## config.mk

```make
export PLATFORM = asap7
export DESIGN_NAME = fifo_uram_ctrl
export DESIGN_NICKNAME = d
export VERILOG_FILES = /design/src/rtl/fifo_uram_pkg.sv /design/src/rtl/fifo_uram_ctrl_obuf.sv /design/src/rtl/fifo_uram_ctrl.sv
export SDC_FILE = /design/constraint.sdc
export NUM_CORES = 1
export LEC_CHECK = 0
export ABC_AREA = 1
export BUFFER_PORTS_ARGS = -buffer_cell BUFx4_ASAP7_75t_R
export CELL_PAD_IN_SITES_DETAIL_PLACEMENT = 1
export CELL_PAD_IN_SITES_GLOBAL_PLACEMENT = 1
export CORE_UTILIZATION = 25
export CORNER = BC
export CTS_CLUSTER_DIAMETER = 50
export DETAILED_ROUTE_END_ITERATION = 7
export PLACE_DENSITY = 0.56
export SLEW_MARGIN = 40
export SYNTH_ARGS = -nofsm -noshare
export SYNTH_HDL_FRONTEND = slang
export SYNTH_SLANG_ARGS = --single-unit
```

## constraint.sdc

```tcl
# times in ps, capacitances in fF
create_clock -name clk -period 360 [get_ports clk]
set_input_delay 36 -clock clk [delete_from_list [all_inputs] [get_ports clk]]
set_output_delay 36 -clock clk [all_outputs]
set_load 5 [all_outputs]
```

## src/rtl/fifo_uram_pkg.sv

```systemverilog
// Shared sizing helpers for the URAM-backed show-ahead FIFO controller.
// Holds the capacity derivation, occupancy width and the pointer wrap-increment.
package fifo_uram_pkg;

    // RAM depth plus the two output-buffer slots.
    function automatic int cap_of(input int address_range);
        return address_range + 2;
    endfunction

    // Wide enough to hold CAP for any ADDRESS_RANGE <= 2**ADDRESS_WIDTH.
    function automatic int occ_width(input int address_width);
        return address_width + 2;
    endfunction

    // Depth need not be a power of two, so the wrap is explicit.
    function automatic int unsigned ptr_inc(input int unsigned ptr, input int unsigned range);
        return (ptr == range - 1) ? 0 : ptr + 1;
    endfunction

endpackage

```

## src/rtl/fifo_uram_ctrl_obuf.sv

```systemverilog
// Two-entry output buffer that hides the one-cycle RAM read latency.
// The head register drives the show-ahead data output directly.
module fifo_uram_ctrl_obuf #(
    parameter int DATA_WIDTH = 32
) (
    input  logic                  clk,
    input  logic                  srst,
    input  logic                  i_cap_valid,
    input  logic [DATA_WIDTH-1:0] i_cap_data,
    input  logic                  i_pop,
    output logic [DATA_WIDTH-1:0] o_head,
    output logic [1:0]            o_cnt
);

    logic [DATA_WIDTH-1:0] r_head;
    logic [DATA_WIDTH-1:0] r_tail;
    logic [1:0]            r_cnt;

    always_ff @(posedge clk) begin
        if (srst) begin
            r_head <= '0;
            r_tail <= '0;
            r_cnt  <= 2'd0;
        end else if (i_cap_valid && i_pop) begin
            // Count unchanged; the new word goes behind whatever remains.
            if (r_cnt == 2'd2) begin
                r_head <= r_tail;
                r_tail <= i_cap_data;
            end else begin
                r_head <= i_cap_data;
            end
        end else if (i_cap_valid) begin
            if (r_cnt == 2'd0) begin
                r_head <= i_cap_data;
            end else begin
                r_tail <= i_cap_data;
            end
            r_cnt <= r_cnt + 2'd1;
        end else if (i_pop) begin
            if (r_cnt == 2'd2) begin
                r_head <= r_tail;
            end
            r_cnt <= r_cnt - 2'd1;
        end
    end

    assign o_head = r_head;
    assign o_cnt  = r_cnt;

endmodule

```

## src/rtl/fifo_uram_ctrl.sv

```systemverilog
// Show-ahead FIFO controller sequencing an external simple dual-port URAM.
// Optional occupancy port if_level is enabled by defining FIFO_URAM_CTRL_LEVEL_EN.
module fifo_uram_ctrl
    import fifo_uram_pkg::*;
#(
    parameter int DATA_WIDTH    = 32,
    parameter int ADDRESS_WIDTH = 6,
    parameter int ADDRESS_RANGE = 64
) (
    input  logic                     clk,
    input  logic                     reset,
    input  logic [DATA_WIDTH-1:0]    if_din,
    input  logic                     if_write,
    output logic                     if_full_n,
    output logic [DATA_WIDTH-1:0]    if_dout,
    input  logic                     if_read,
    output logic                     if_empty_n,
    output logic [ADDRESS_WIDTH-1:0] mem_address0,
    output logic                     mem_ce0,
    output logic                     mem_we0,
    output logic [DATA_WIDTH-1:0]    mem_d0,
    output logic [ADDRESS_WIDTH-1:0] mem_address1,
    output logic                     mem_ce1,
    input  logic [DATA_WIDTH-1:0]    mem_q1
`ifdef FIFO_URAM_CTRL_LEVEL_EN
   ,output logic [ADDRESS_WIDTH+1:0] if_level
`endif
);

    localparam int              OCC_W = occ_width(ADDRESS_WIDTH);
    localparam logic [OCC_W-1:0] CAP  = OCC_W'(cap_of(ADDRESS_RANGE));
    localparam int unsigned     RANGE = ADDRESS_RANGE;

    logic [ADDRESS_WIDTH-1:0] r_wr_ptr;
    logic [ADDRESS_WIDTH-1:0] r_rd_ptr;
    logic [OCC_W-1:0]         r_ram_cnt;
    logic                     r_inflight;
    logic                     r_full_n;
    logic                     r_empty_n;

    logic                     w_push;
    logic                     w_pop;
    logic                     w_issue;
    logic [1:0]               w_ob_cnt;
    logic [2:0]               w_ob_pending;
    logic [1:0]               w_ob_cnt_next;
    logic [OCC_W-1:0]         w_ram_cnt_next;
    logic [OCC_W-1:0]         w_occ_next;

    assign w_push = if_write && r_full_n;
    assign w_pop  = if_read && r_empty_n;

    // Prefetch whenever the buffer plus the read in flight, net of this pop, has room.
    assign w_ob_pending = {1'b0, w_ob_cnt} + {2'b00, r_inflight};
    assign w_issue      = (r_ram_cnt != '0) && (w_ob_pending < (3'd2 + {2'b00, w_pop}));

    assign w_ob_cnt_next  = w_ob_cnt + {1'b0, r_inflight} - {1'b0, w_pop};
    assign w_ram_cnt_next = r_ram_cnt + OCC_W'(w_push) - OCC_W'(w_issue);
    assign w_occ_next     = w_ram_cnt_next + OCC_W'(w_issue) + OCC_W'(w_ob_cnt_next);

    fifo_uram_ctrl_obuf #(
        .DATA_WIDTH (DATA_WIDTH)
    ) u_obuf (
        .clk         (clk),
        .srst        (reset),
        .i_cap_valid (r_inflight),
        .i_cap_data  (mem_q1),
        .i_pop       (w_pop),
        .o_head      (if_dout),
        .o_cnt       (w_ob_cnt)
    );

    always_ff @(posedge clk) begin
        if (reset) begin
            r_wr_ptr   <= '0;
            r_rd_ptr   <= '0;
            r_ram_cnt  <= '0;
            r_inflight <= 1'b0;
            r_full_n   <= 1'b1;
            r_empty_n  <= 1'b0;
        end else begin
            if (w_push) begin
                r_wr_ptr <= ADDRESS_WIDTH'(ptr_inc(32'(r_wr_ptr), RANGE));
            end
            if (w_issue) begin
                r_rd_ptr <= ADDRESS_WIDTH'(ptr_inc(32'(r_rd_ptr), RANGE));
            end
            r_ram_cnt  <= w_ram_cnt_next;
            r_inflight <= w_issue;
            r_full_n   <= (w_occ_next != CAP);
            r_empty_n  <= (w_ob_cnt_next != 2'd0);
        end
    end

`ifdef FIFO_URAM_CTRL_LEVEL_EN
    logic [OCC_W-1:0] r_level;

    always_ff @(posedge clk) begin
        if (reset) begin
            r_level <= '0;
        end else begin
            r_level <= w_occ_next;
        end
    end

    assign if_level = r_level;
`endif

    assign if_full_n    = r_full_n;
    assign if_empty_n   = r_empty_n;
    assign mem_address0 = r_wr_ptr;
    assign mem_ce0      = w_push && !reset;
    assign mem_we0      = w_push && !reset;
    assign mem_d0       = if_din;
    assign mem_address1 = r_rd_ptr;
    assign mem_ce1      = w_issue && !reset;

endmodule

```

---- Word-level counts from Yosys, hierarchy flattened ----
Cells that the tools add are included.
word-level totals
  word-level logic and storage cells ...... 61
  output and inout bits ................... 81
  register bits after elaboration ......... 89
operators by class
  mux-type cells .......................... 14
  bitwise logic cells ..................... 1
  eq/ne operators ......................... 7
  add/subtract/negate cells ............... 12
  reductions and logical operators ........ 17
  order comparisons ....................... 1
operators with widths
  kind                                            count
  two-way mux 32 bit                              10
  adder 8 x 1 -> 8 bit                            2
  adder 6 x 1 -> 6 bit (second input constant)    2
  == test 6 bit (second input constant)           2
  two-way mux 6 bit                               2
  adder 8 x 2 -> 8 bit                            1
  != test 8 x 7 -> 1 bit (second input constant)  1
  nonzero test 8 bit                              1
  subtractor 8 x 1 -> 8 bit                       1
  logical AND 1 bit                               6
  AND reduction 3 bit                             2
  nonzero test 2 bit                              3
  nonzero test 3 bit                              2
  two-way mux 2 bit                               2
  adder 2 x 1 -> 3 bit                            1
  adder 2 x 1 -> 3 bit (first input constant)     1
  < comparator 3 bit                              1
  != test 3 x 1 -> 1 bit (second input constant)  1
  adder 2 x 1 -> 2 bit                            1
  adder 2 x 1 -> 2 bit (second input constant)    1
  == test 2 bit (second input constant)           1
  zero test 2 bit                                 1
  != test 2 x 1 -> 1 bit (second input constant)  1
  != test 2 bit (second input constant)           1
  5 further kinds                                 5

---- Depth between registers and ports, before layout ----
Gate-level depths: netlist of run 1.
  word-level depth ........................ 8
  gate-level depth with buffers ........... 17
  depth with buffers taken out ............ 16

---- Hierarchy ----
From an unflattened synthesis of run 1, not the netlist that was laid out.
unflattened totals
  cells, all modules ...................... 847
  area total of the unflattened synthesis .. 96.680 µm²
by module, submodules not included
  module               area each (µm²)  times used  cells each  seq. area each (µm²)
  fifo_uram_ctrl_obuf  70.494           1           613         19.246
  fifo_uram_ctrl       26.186           1           234         6.707

---- Worst setup path before layout of run 1 ----
No wires, ideal clock.
  kind .................................... reg2reg
  from .................................... reg r_empty_n, in the netlist if_empty_n
  to ...................................... reg r_full_n, in the netlist if_full_n
  setup slack ............................. 24.0 ps
  required time ........................... 345.9 ps
  path buffers ............................ 0
  stages on the path, launching flop included .. 17
  setup time .............................. 14.1 ps
  clock period less this slack ............ 336.0 ps
  data arrival time ....................... 321.9 ps
  path through ............................ DFFHQNx1 INVx2 NAND2x1 AOI21x1 OAI21x1 NOR2x2 OAI21x1 FAx1 INVx1 NAND2x1 AND2x2 INVx1 OAI21x1 OAI21x1 NAND2x1 NOR2x1 NAND3x1
between the ends
  cells in the longest elaborated chain, start to end .. 8
  elaborated cells between the ends (all ways) .. 9
ends and longest elaborated chain
  element                    RTL line              RTL
  start, declared            fifo_uram_ctrl.sv:39  logic r_empty_n;
  start signal, assigned     fifo_uram_ctrl.sv:91  r_empty_n <= (w_ob_cnt_next != 2'd0);
  logical AND 1 bit          fifo_uram_ctrl.sv:51  assign w_pop = if_read && r_empty_n;
  adder 2 x 1 -> 3 bit       fifo_uram_ctrl.sv:55  assign w_issue = (r_ram_cnt != '0) && (w_ob_pending < (3'd2 + {2'b00, w_pop}));
  < comparator 3 bit         fifo_uram_ctrl.sv:55
  logical AND 1 bit          fifo_uram_ctrl.sv:55
  subtractor 8 x 1 -> 8 bit  fifo_uram_ctrl.sv:58  assign w_ram_cnt_next = r_ram_cnt + OCC_W'(w_push) - OCC_W'(w_issue);
  net w_ram_cnt_next[1]      fifo_uram_ctrl.sv:47  logic [OCC_W-1:0] w_ram_cnt_next;
  adder 8 x 1 -> 8 bit       fifo_uram_ctrl.sv:59  assign w_occ_next = w_ram_cnt_next + OCC_W'(w_issue) + OCC_W'(w_ob_cnt_next);
  adder 8 x 2 -> 8 bit       fifo_uram_ctrl.sv:59
  != test 8 x 7 -> 1 bit     fifo_uram_ctrl.sv:90  r_full_n <= (w_occ_next != CAP);
  end signal, assigned       fifo_uram_ctrl.sv:90
  end, declared              fifo_uram_ctrl.sv:38  logic r_full_n;
The timed path passes the listed nets, and every way through them passes these cells.
A chain may end at the register's enable or synchronous reset.

---- Worst setup path in the final report of run 1 ----
  from .................................... reg r_ram_cnt[2]
  to ...................................... reg r_full_n, in the netlist if_full_n
between the ends
  cells in the longest elaborated chain, start to end .. 6
  elaborated cells between the ends (all ways) .. 7
ends and longest elaborated chain
  element                    RTL line              RTL
  start, declared            fifo_uram_ctrl.sv:36  logic [OCC_W-1:0] r_ram_cnt;
  start signal, assigned     fifo_uram_ctrl.sv:88  r_ram_cnt <= w_ram_cnt_next;
  nonzero test 8 bit         fifo_uram_ctrl.sv:55
  logical AND 1 bit          fifo_uram_ctrl.sv:55
  subtractor 8 x 1 -> 8 bit  fifo_uram_ctrl.sv:58
  net w_ram_cnt_next[1]      fifo_uram_ctrl.sv:47
  adder 8 x 1 -> 8 bit       fifo_uram_ctrl.sv:59
  adder 8 x 2 -> 8 bit       fifo_uram_ctrl.sv:59
  != test 8 x 7 -> 1 bit     fifo_uram_ctrl.sv:90
The timed path passes the listed nets, and every way through them passes these cells.

==> results_dict.tcl, run 1 <==
set metrics [dict create \
    synth_fp_nets 698 \
    wl_m4_um 114 \
    cts_setup_buffers 0 \
    hold_viol 0 \
    grt_busiest_layer "M2" \
    worstMarginPinSlew_ps 169 \
    cts_hold_buf 0 \
    area_growth_pct 13.4 \
    rsz0062_at_grt "no" \
    die_h_um 19.3 \
    drt_wl_total_um 1720 \
    ios 149 \
    drt_iter0_drc 112 \
    synth_seq_cells 89 \
    p_sw_frac 0.418 \
    crit_fanout 5 \
    power.density_nw_per_um2 30400 \
    min_path_type "input pin to flip-flop" \
    fp-row-count 63 \
    clk_latency_ps 49 \
    grt_pass1_wl_um 2680 \
    cts-root-buf "BUFx4" \
    grt_use_total 0.0567 \
    num_vias 5335 \
    post_drt_wl_per_cell_um 2.16 \
    ys.flop_type "DFFHQNx1" \
    netlist-cell-type-count 23 \
    place_ws_ps 22.7 \
    p_leak_nw 55.3 \
    synth_cells 629 \
    cts_tree "done" \
    max_cap_violations 0 \
    cp.required_ps 401 \
    n_fill_cell 1595 \
    syn_avg_cell_area_um2 0.119 \
    wl_m2_um 722 \
    viasPerCell 6.72 \
    power.internal_w 0.00150 \
    start_util 0.255 \
    wl_m3_um 797 \
    max_freq_mhz 3000 \
    cts_resized 0 \
    die-area_um2 372 \
    seqPwrFrac 0.285 \
    reg2regPathDepth 15 \
    coreArea_um2 293 \
    cts_max_level 3 \
    cp-end-kind "flip-flop" \
    drive_gt1_frac 0.466 \
    status "finished, final reports clean" \
    die_w_um 19.3 \
    grt_pass1_vias 5344 \
    drv_slew 0 \
    place_congestion 0.524 \
    start_kind "flip-flop" \
    period_minus_slack_ps 334 \
    relSlewSlack 0.472 \
    m2_usage 0.123 \
    grtUsagem3 0.113 \
    ff2ff_setup_slack_ps 26 \
    p_switching_w 0.00108 \
    path_class "flip-flop to flip-flop" \
    holdPathStages 2 \
    grt_max_degree 47 \
    yosysWarnings 1 \
    cts_buffer_depth 2 \
    nets 732 \
    grt_use_m4 0.0211 \
    clkTransAtPathRegs_ps 23 \
    peakVddDrop_v 0.00465 \
    cp.arrival_ps 375 \
    numCtsBuffers 9 \
    ys_seq_area_frac 0.347 \
    drc 0 \
    finalSetupViolCount 0 \
    period_share 0.927 \
    grt-ovfl-total 0 \
    pwr-share-clk 0.105 \
    synth_async_sr_flop_share 0 \
    ant_nets 0 \
    pwr-share-comb 0.610 \
    syn_area_um2 74.8 \
    tns_ps 0 \
    firstDrtPassIters 4 \
    clkSinkCount 89 \
    dp_hpwl_um 1210 \
    n_antenna_cell 0 \
    port_buffers 84 \
    skew_ps 3.11 \
    setup_slack_ps 26.3 \
]
cells by family (layout without fill, tap and decap cells):
group / Yosys count / in the layout / share of synthesized area
XOR/XNOR: 13 / 13 / 0.0279
buffers and inverters: 176 / 215 / 0.132
adder cells (fa/ha/maj): 1 / 1 / 0.00273
flip-flops: 89 / 89 / 0.347
AND/OR/NAND/NOR: 119 / 119 / 0.148
AO/OA/AOI/OAI: 231 / 231 / 0.342
critical path, stage by stage, from the launching register on:
cell,delay (ps)
DFFHQNx1,53
NAND2x1,24
NOR2x1,17
NAND2x2,17
OAI21x1,16
NOR2x2,17
OAI21x1,16
FAx1,52
NAND3x1,31
AND2x2,23
INVx1,8
OAI21x1,7
OAI21x1,10
NAND2x1,11
NOR2x1,10
NAND3x1,9
power by group through the flow:
stage | clock, W | combinational, W | sequential, W
floorplan | 0 | 0.00135 | 0.000743
global placement | 0 | 0.00157 | 0.000752
detailed placement | 0 | 0.00159 | 0.000755
CTS | 0.000276 | 0.00159 | 0.000737
global route | 0.000285 | 0.00166 | 0.000745
finish | 0.000270 | 0.00157 | 0.000736
path summary, 6_finish.rpt:
kind | endpoint | from
max reg2reg | if_full_n | r_ram_cnt[2]
max | if_full_n | r_ram_cnt[2]
min reg2reg | mem_address0[3] | mem_address0[3]
min | u_obuf.r_tail[26] | mem_q1[26]
cell type report:
type	count	area, µm²	share of cell area
Multi-Input combinational cell	364	38.9	0.459
Timing Repair Buffer	96	9.68	0.114
Sequential cell	89	26.0	0.306
Inverter	103	4.52	0.0533
Clock inverter	4	0.379	0.00447
Tap cell	126	3.67	0.0433
Clock buffer	12	1.66	0.0196
metrics by stage:
step                      hold WS [ps]   util  area, µm²  std cells  total power (W)
after floorplan                   44.1      -       74.8        629          0.00209
after global placement            45.4  0.282       82.8        778          0.00232
after detailed placement          47.5  0.282       82.8        778          0.00234
after CTS                         8.46  0.289       84.8        794          0.00261
after global routing              7.21  0.289       84.8        794          0.00269
final                             10.9  0.289       84.8        794          0.00258
placed cells by master, fill, tap and decap left out:
master      n
AND3x1     11
OA21x2    137
XNOR2x2     5
NAND2x1    57
FAx1        1
INVx2       1
INVx6       2
NAND3x1     6
BUFx6f      1
XOR2x2      8
DFFHQNx1   89
AO21x1     11
INVx1     102
OA211x2    32
BUFx24      1
BUFx2       1
NOR2x1     28
OAI21x1    13
AO221x1    32
AOI21x1     6
INVx3       2
BUFx12      1
NOR2x2      2
BUFx3      11
AND2x2     12
BUFx4      93
NAND2x2     2
OR4x1       1
state kept, by name (all words and copies together), names as in the netlist:
register and cells:
r_inflight 1, mem_address0 6, r_ram_cnt 8, mem_address1 6
u_obuf.o_cnt 2, u_obuf.r_tail 32, if_full_n 1, if_empty_n 1
u_obuf.o_head 32
layer usage:
layer,vias to the layer above,share of wire
M5,14,0.047
M1,2126,-
M7,-,0
M6,0,0.00058
M3,193,0.46
M4,100,0.066
M2,2902,0.42
cells in the mapped netlist, types with 6 or more instances:
master,number,area (µm²)
OAI21x1,13,1.52
OA211x2,32,3.73
INVx1,102,4.46
NAND2x1,57,4.99
NOR2x1,28,2.45
OA21x2,137,14.0
BUFx2,71,5.18
AOI21x1,6,0.700
AO221x1,32,4.67
DFFHQNx1,89,26.0
NAND3x1,6,0.962
AND2x2,12,1.05
AO21x1,11,0.962
AND3x1,11,0.962
XOR2x2,8,1.28
(Power assumes the default switching activity.)
==> run 2, diff against run 1 <==
PLACE_DENSITY = not set   (was 0.56)
PLACE_DENSITY_LB_ADDON = 0.3   (was not set)
==> results_dict.tcl, run 2 (same netlist as run 1, synthesis figures left out) <==
set metrics [dict create \
    nets 729 \
    final-seq-area_um2 26.0 \
    p_leak_nw 55.5 \
    cts_buffer_depth 2 \
    place_congestion 0.523 \
    worstSetupStartpoint "r_ram_cnt[2]" \
    max_freq_mhz 3000 \
    die_h_um 19.3 \
    critPathMostFrequentCell "OAI21x1" \
    n_fill_cell 1591 \
    whs_ps 10.6 \
    grt-ovfl-total 0 \
    cts-root-buf "BUFx4" \
    final-instance-count-excl-fill 791 \
    endpoint "if_full_n" \
    n_antenna_cell 0 \
    cp.arrival_ps 375 \
    cp.required_ps 402 \
    dp_hpwl_um 1180 \
    r2r_start "r_ram_cnt[2]" \
    period_share 0.925 \
    reg2regPathDepth 15 \
    port_buffers 84 \
    cp_cell_sequence "NAND2x1 > NOR2x1 > NAND2x2 > OAI21x1 > NOR2x2 > OAI21x1 > FAx1 > NAND3x1 > AND2x2 > INVx1 > OAI21x1 > OAI21x1 > NAND2x1 > NOR2x1 > NAND3x1" \
    layout_common_cells "OA21x2, INVx1, BUFx4, DFFHQNx1, NAND2x1" \
    relSlewSlack 0.453 \
    total_power_w 0.00263 \
    cts_hold_buf 0 \
    peakVddDrop_v 0.00534 \
    placed_cells 775 \
    post_drt_wl_per_cell_um 2.16 \
    fp-row-count 63 \
    ios 149 \
    die_w_um 19.3 \
    clkTransAtPathRegs_ps 22 \
    period_minus_slack_ps 333 \
    crit_fanout 5 \
    max_cap_violations 0 \
    viasPerCell 6.78 \
    critPathSlowestCell "DFFHQNx1" \
    drc 0 \
    multi_input_area_um2 38.9 \
    drv_slew 0 \
    firstDrtPassIters 4 \
    hold_viol 0 \
    power.density_nw_per_um2 30900 \
    cts_setup_buffers 0 \
    drt_iter0_drc 130 \
    tns_ps 0 \
    ant_nets 0 \
    cp-end-kind "flip-flop" \
    status "finished, final reports clean" \
    slowest_delay_ps 53 \
    skew_ps 3.68 \
    start_util 0.255 \
    grt_pass1_wl_um 2670 \
    grt_use_total 0.0568 \
    clkSinkCount 89 \
    path_class "flip-flop to flip-flop" \
    min_from "mem_q1[27]" \
    grt_pass1_vias 5282 \
    num_vias 5366 \
    cts_max_level 3 \
    coreArea_um2 293 \
    die-area_um2 372 \
    finalSetupViolCount 0 \
    drive_gt1_frac 0.465 \
    clk_latency_ps 50 \
    ff2ff_setup_slack_ps 27 \
    numCtsBuffers 9 \
    drt_wl_total_um 1710 \
    r2r_end "if_full_n" \
    worstMarginPinSlew_ps 175 \
    cts_resized 0 \
    grt_max_degree 65 \
    layout_commonest_cell "OA21x2" \
    rsz0062_at_grt "no" \
    cts_tree "done" \
    start_kind "flip-flop" \
    area_growth_pct 13.7 \
    min_path_type "input pin to flip-flop" \
]
==> run 2: cell types whose count changed in the layout (fill, tap and decap cells not counted), sizes merged <==
cell,delta
INV,-2
BUF,-1
==> run 2: worst min path at each step <==
stage,cells after the start,to
global route,2,u_obuf.r_tail[17]
finish,2,u_obuf.r_tail[27]
floorplan,2,mem_address0[0]
CTS,2,u_obuf.r_tail[24]
detailed placement,2,mem_address0[3]
global placement,2,mem_address0[3]
==> run 2: routing by layer <==
metal | share of wire | global-route usage | wire [µm]
M7 | 0 | 0 | 0
M6 | 0.0012 | 0.00119 | 2
M5 | 0.055 | 0.0239 | 93
M4 | 0.065 | 0.0176 | 111
M3 | 0.45 | 0.109 | 767
M2 | 0.43 | 0.127 | 731
==> run 2: area by class of cell <==
class,instances,share of cell area
clock buffer,14,0.0266
clock inverter,2,0.00274
inverter,103,0.0533
multi-input combinational,364,0.458
sequential,89,0.305
tap,126,0.0432
timing repair buffer,93,0.111
==> run 2: metrics by stage <==
| stage | util | area [µm²] | worst slack, ps |
|---|---|---|---|
| final | 0.290 | 85.0 | 27.0 |
| after global routing | 0.290 | 85.0 | 11.2 |
| after CTS | 0.290 | 85.0 | 26.2 |
| after detailed placement | 0.282 | 82.5 | 24.0 |
| after global placement | 0.282 | 82.5 | 26.6 |
| after floorplan | - | 74.8 | 24.0 |
==> run 2: worst max-delay path, delay by kind of cell, from the launching register on <==
family | cells | cell delay (ps)
and+or+nand+nor | 9 | 159
AOI/OAI and AO/OA | 4 | 49
adders and majority gates | 1 | 52
DFF | 1 | 53
buffers and inverters | 1 | 8
==> run 2: where the power goes <==
part,switching [W],internal (W)
clock network,0.000144,0.000171
registers,0.0000886,0.000648
logic,0.000845,0.000731
total,0.00108,0.00155
==> run 3, diff against run 2 <==
CORE_ASPECT_RATIO = 0.6   (was not set)
==> results_dict.tcl, run 3 (same netlist as run 1, synthesis figures left out) <==
set metrics [dict create \
    whs_ps 18.4 \
    drv_slew 0 \
    drt_iter0_drc 99 \
    cts_tree "done" \
    area_growth_pct 12.9 \
    drc 0 \
    drt_wl_total_um 1740 \
    viasPerCell 7.00 \
    critPathSlowestCell "FAx1" \
    path_class "flip-flop to flip-flop" \
    max_freq_mhz 2960 \
    cts_setup_buffers 0 \
    start_kind "flip-flop" \
    firstDrtPassIters 4 \
    hold_viol 0 \
    grt_pass1_wl_um 2710 \
    cp_cell_sequence "NAND2x1 > NOR2x1 > NAND2x2 > OAI21x1 > NOR2x2 > OAI21x1 > FAx1 > NAND3x1 > AND2x2 > INVx1 > OAI21x1 > OAI21x1 > NAND2x1 > NOR2x1 > NAND3x1" \
    clkSinkCount 89 \
    layout_commonest_cell "OA21x2" \
    grt_use_total 0.0576 \
    r2r_start "r_ram_cnt[2]" \
    die_h_um 15.4 \
    grt_use_m4 0.0289 \
    hold_path_end "u_obuf.r_tail[28]" \
    power.density_nw_per_um2 31200 \
    grt_max_degree 41 \
    layout_common_cells "OA21x2, INVx1, DFFHQNx1, BUFx4, NAND2x1" \
    slowest_delay_ps 54 \
    p_leak_nw 55.7 \
    grt-ovfl-total 0 \
    ant_nets 0 \
    relSlewSlack 0.461 \
    cts-root-buf "BUFx8" \
    peakVddDrop_v 0.00484 \
    place_congestion 0.525 \
    clkTransAtPathRegs_ps 15 \
    grtUsagem3 0.0987 \
    critPathMostFrequentCell "OAI21x1" \
    nets 731 \
    dp_hpwl_um 1220 \
    start_util 0.253 \
    cts_resized 0 \
    cts_hold_buf 0 \
    status "finished, final reports clean" \
    n_antenna_cell 0 \
    reg2regPathDepth 15 \
    cp.arrival_ps 370 \
    port_buffers 84 \
    fp-row-count 49 \
    r2r_end "if_full_n" \
    min_from "mem_q1[28]" \
    cp-end-kind "flip-flop" \
    numCtsBuffers 9 \
    die_w_um 24.3 \
    max_cap_violations 0 \
    ff2ff_setup_slack_ps 22 \
    grt_busiest_layer "M2" \
    coreArea_um2 295 \
    cts_buffer_depth 2 \
    cts_max_level 3 \
    die-area_um2 375 \
    clk_latency_ps 43 \
    ios 149 \
    tns_ps 0 \
    finalSetupViolCount 0 \
    skew_ps 2.51 \
    rsz0062_at_grt "no" \
    num_vias 5352 \
    post_drt_wl_per_cell_um 2.28 \
    min_path_type "input pin to flip-flop" \
    holdPathStages 2 \
    m2_usage 0.137 \
    worstMarginPinSlew_ps 172 \
    cp.required_ps 392 \
    drive_gt1_frac 0.466 \
    period_minus_slack_ps 338 \
    grt_pass1_vias 5280 \
    period_share 0.939 \
    crit_fanout 5 \
]
-- run 3: power by group --
group          internal, W  switching [W]  leakage, nW
logic             0.000729       0.000854         39.1
registers         0.000651      0.0000895         14.4
clock network     0.000169       0.000144         2.18
total              0.00155        0.00109         55.7
-- run 3: cell type report --
type,instances,area (µm²)
Fill cell,1589,211
Multi-Input combinational cell,364,38.9
Sequential cell,89,26.0
Timing Repair Buffer,95,9.65
Inverter,103,4.53
Tap cell,98,2.86
Clock buffer,13,2.27
Clock inverter,3,0.248
-- run 3: worst max path at each step --
stage                 startpoint         to  slack (ps)  depth (start not counted)
global placement         if_read  if_full_n          28                         16
floorplan             if_empty_n  if_full_n          24                         16
detailed placement       if_read  if_full_n          20                         16
finish              r_ram_cnt[2]  if_full_n          22                         15
global route        r_ram_cnt[2]  if_full_n           4                         15
CTS                 r_ram_cnt[2]  if_full_n          19                         15
-- run 3: per-stage QoR --
step	utilization	total power (W)	cell area (µm²)	worst slack, ps	std cells
finish	0.286	0.00264	84.5	21.8	765
global route	0.286	0.00275	84.5	3.62	765
CTS	0.286	0.00266	84.5	18.6	765
floorplan	-	0.00209	74.8	24.0	629
detailed placement	0.278	0.00235	81.9	19.6	749
global placement	0.278	0.00234	81.9	28.2	749
-- run 3: worst max-delay path: cells and delay by family, from the launching register on --
family	cells	cell delay (ps)
simple gates	9	160
fa+ha+maj	1	54
flops	1	52
compound gates	4	50
buf+inv	1	8
-- run 3: per-layer routing --
| layer | wire, µm | vias to the layer above |
|---|---|---|
| M1 | - | 2124 |
| M2 | 801 | 2888 |
| M3 | 721 | 206 |
| M4 | 146 | 108 |
| M5 | 71 | 26 |
| M6 | 3 | 0 |
| M7 | 0 | - |
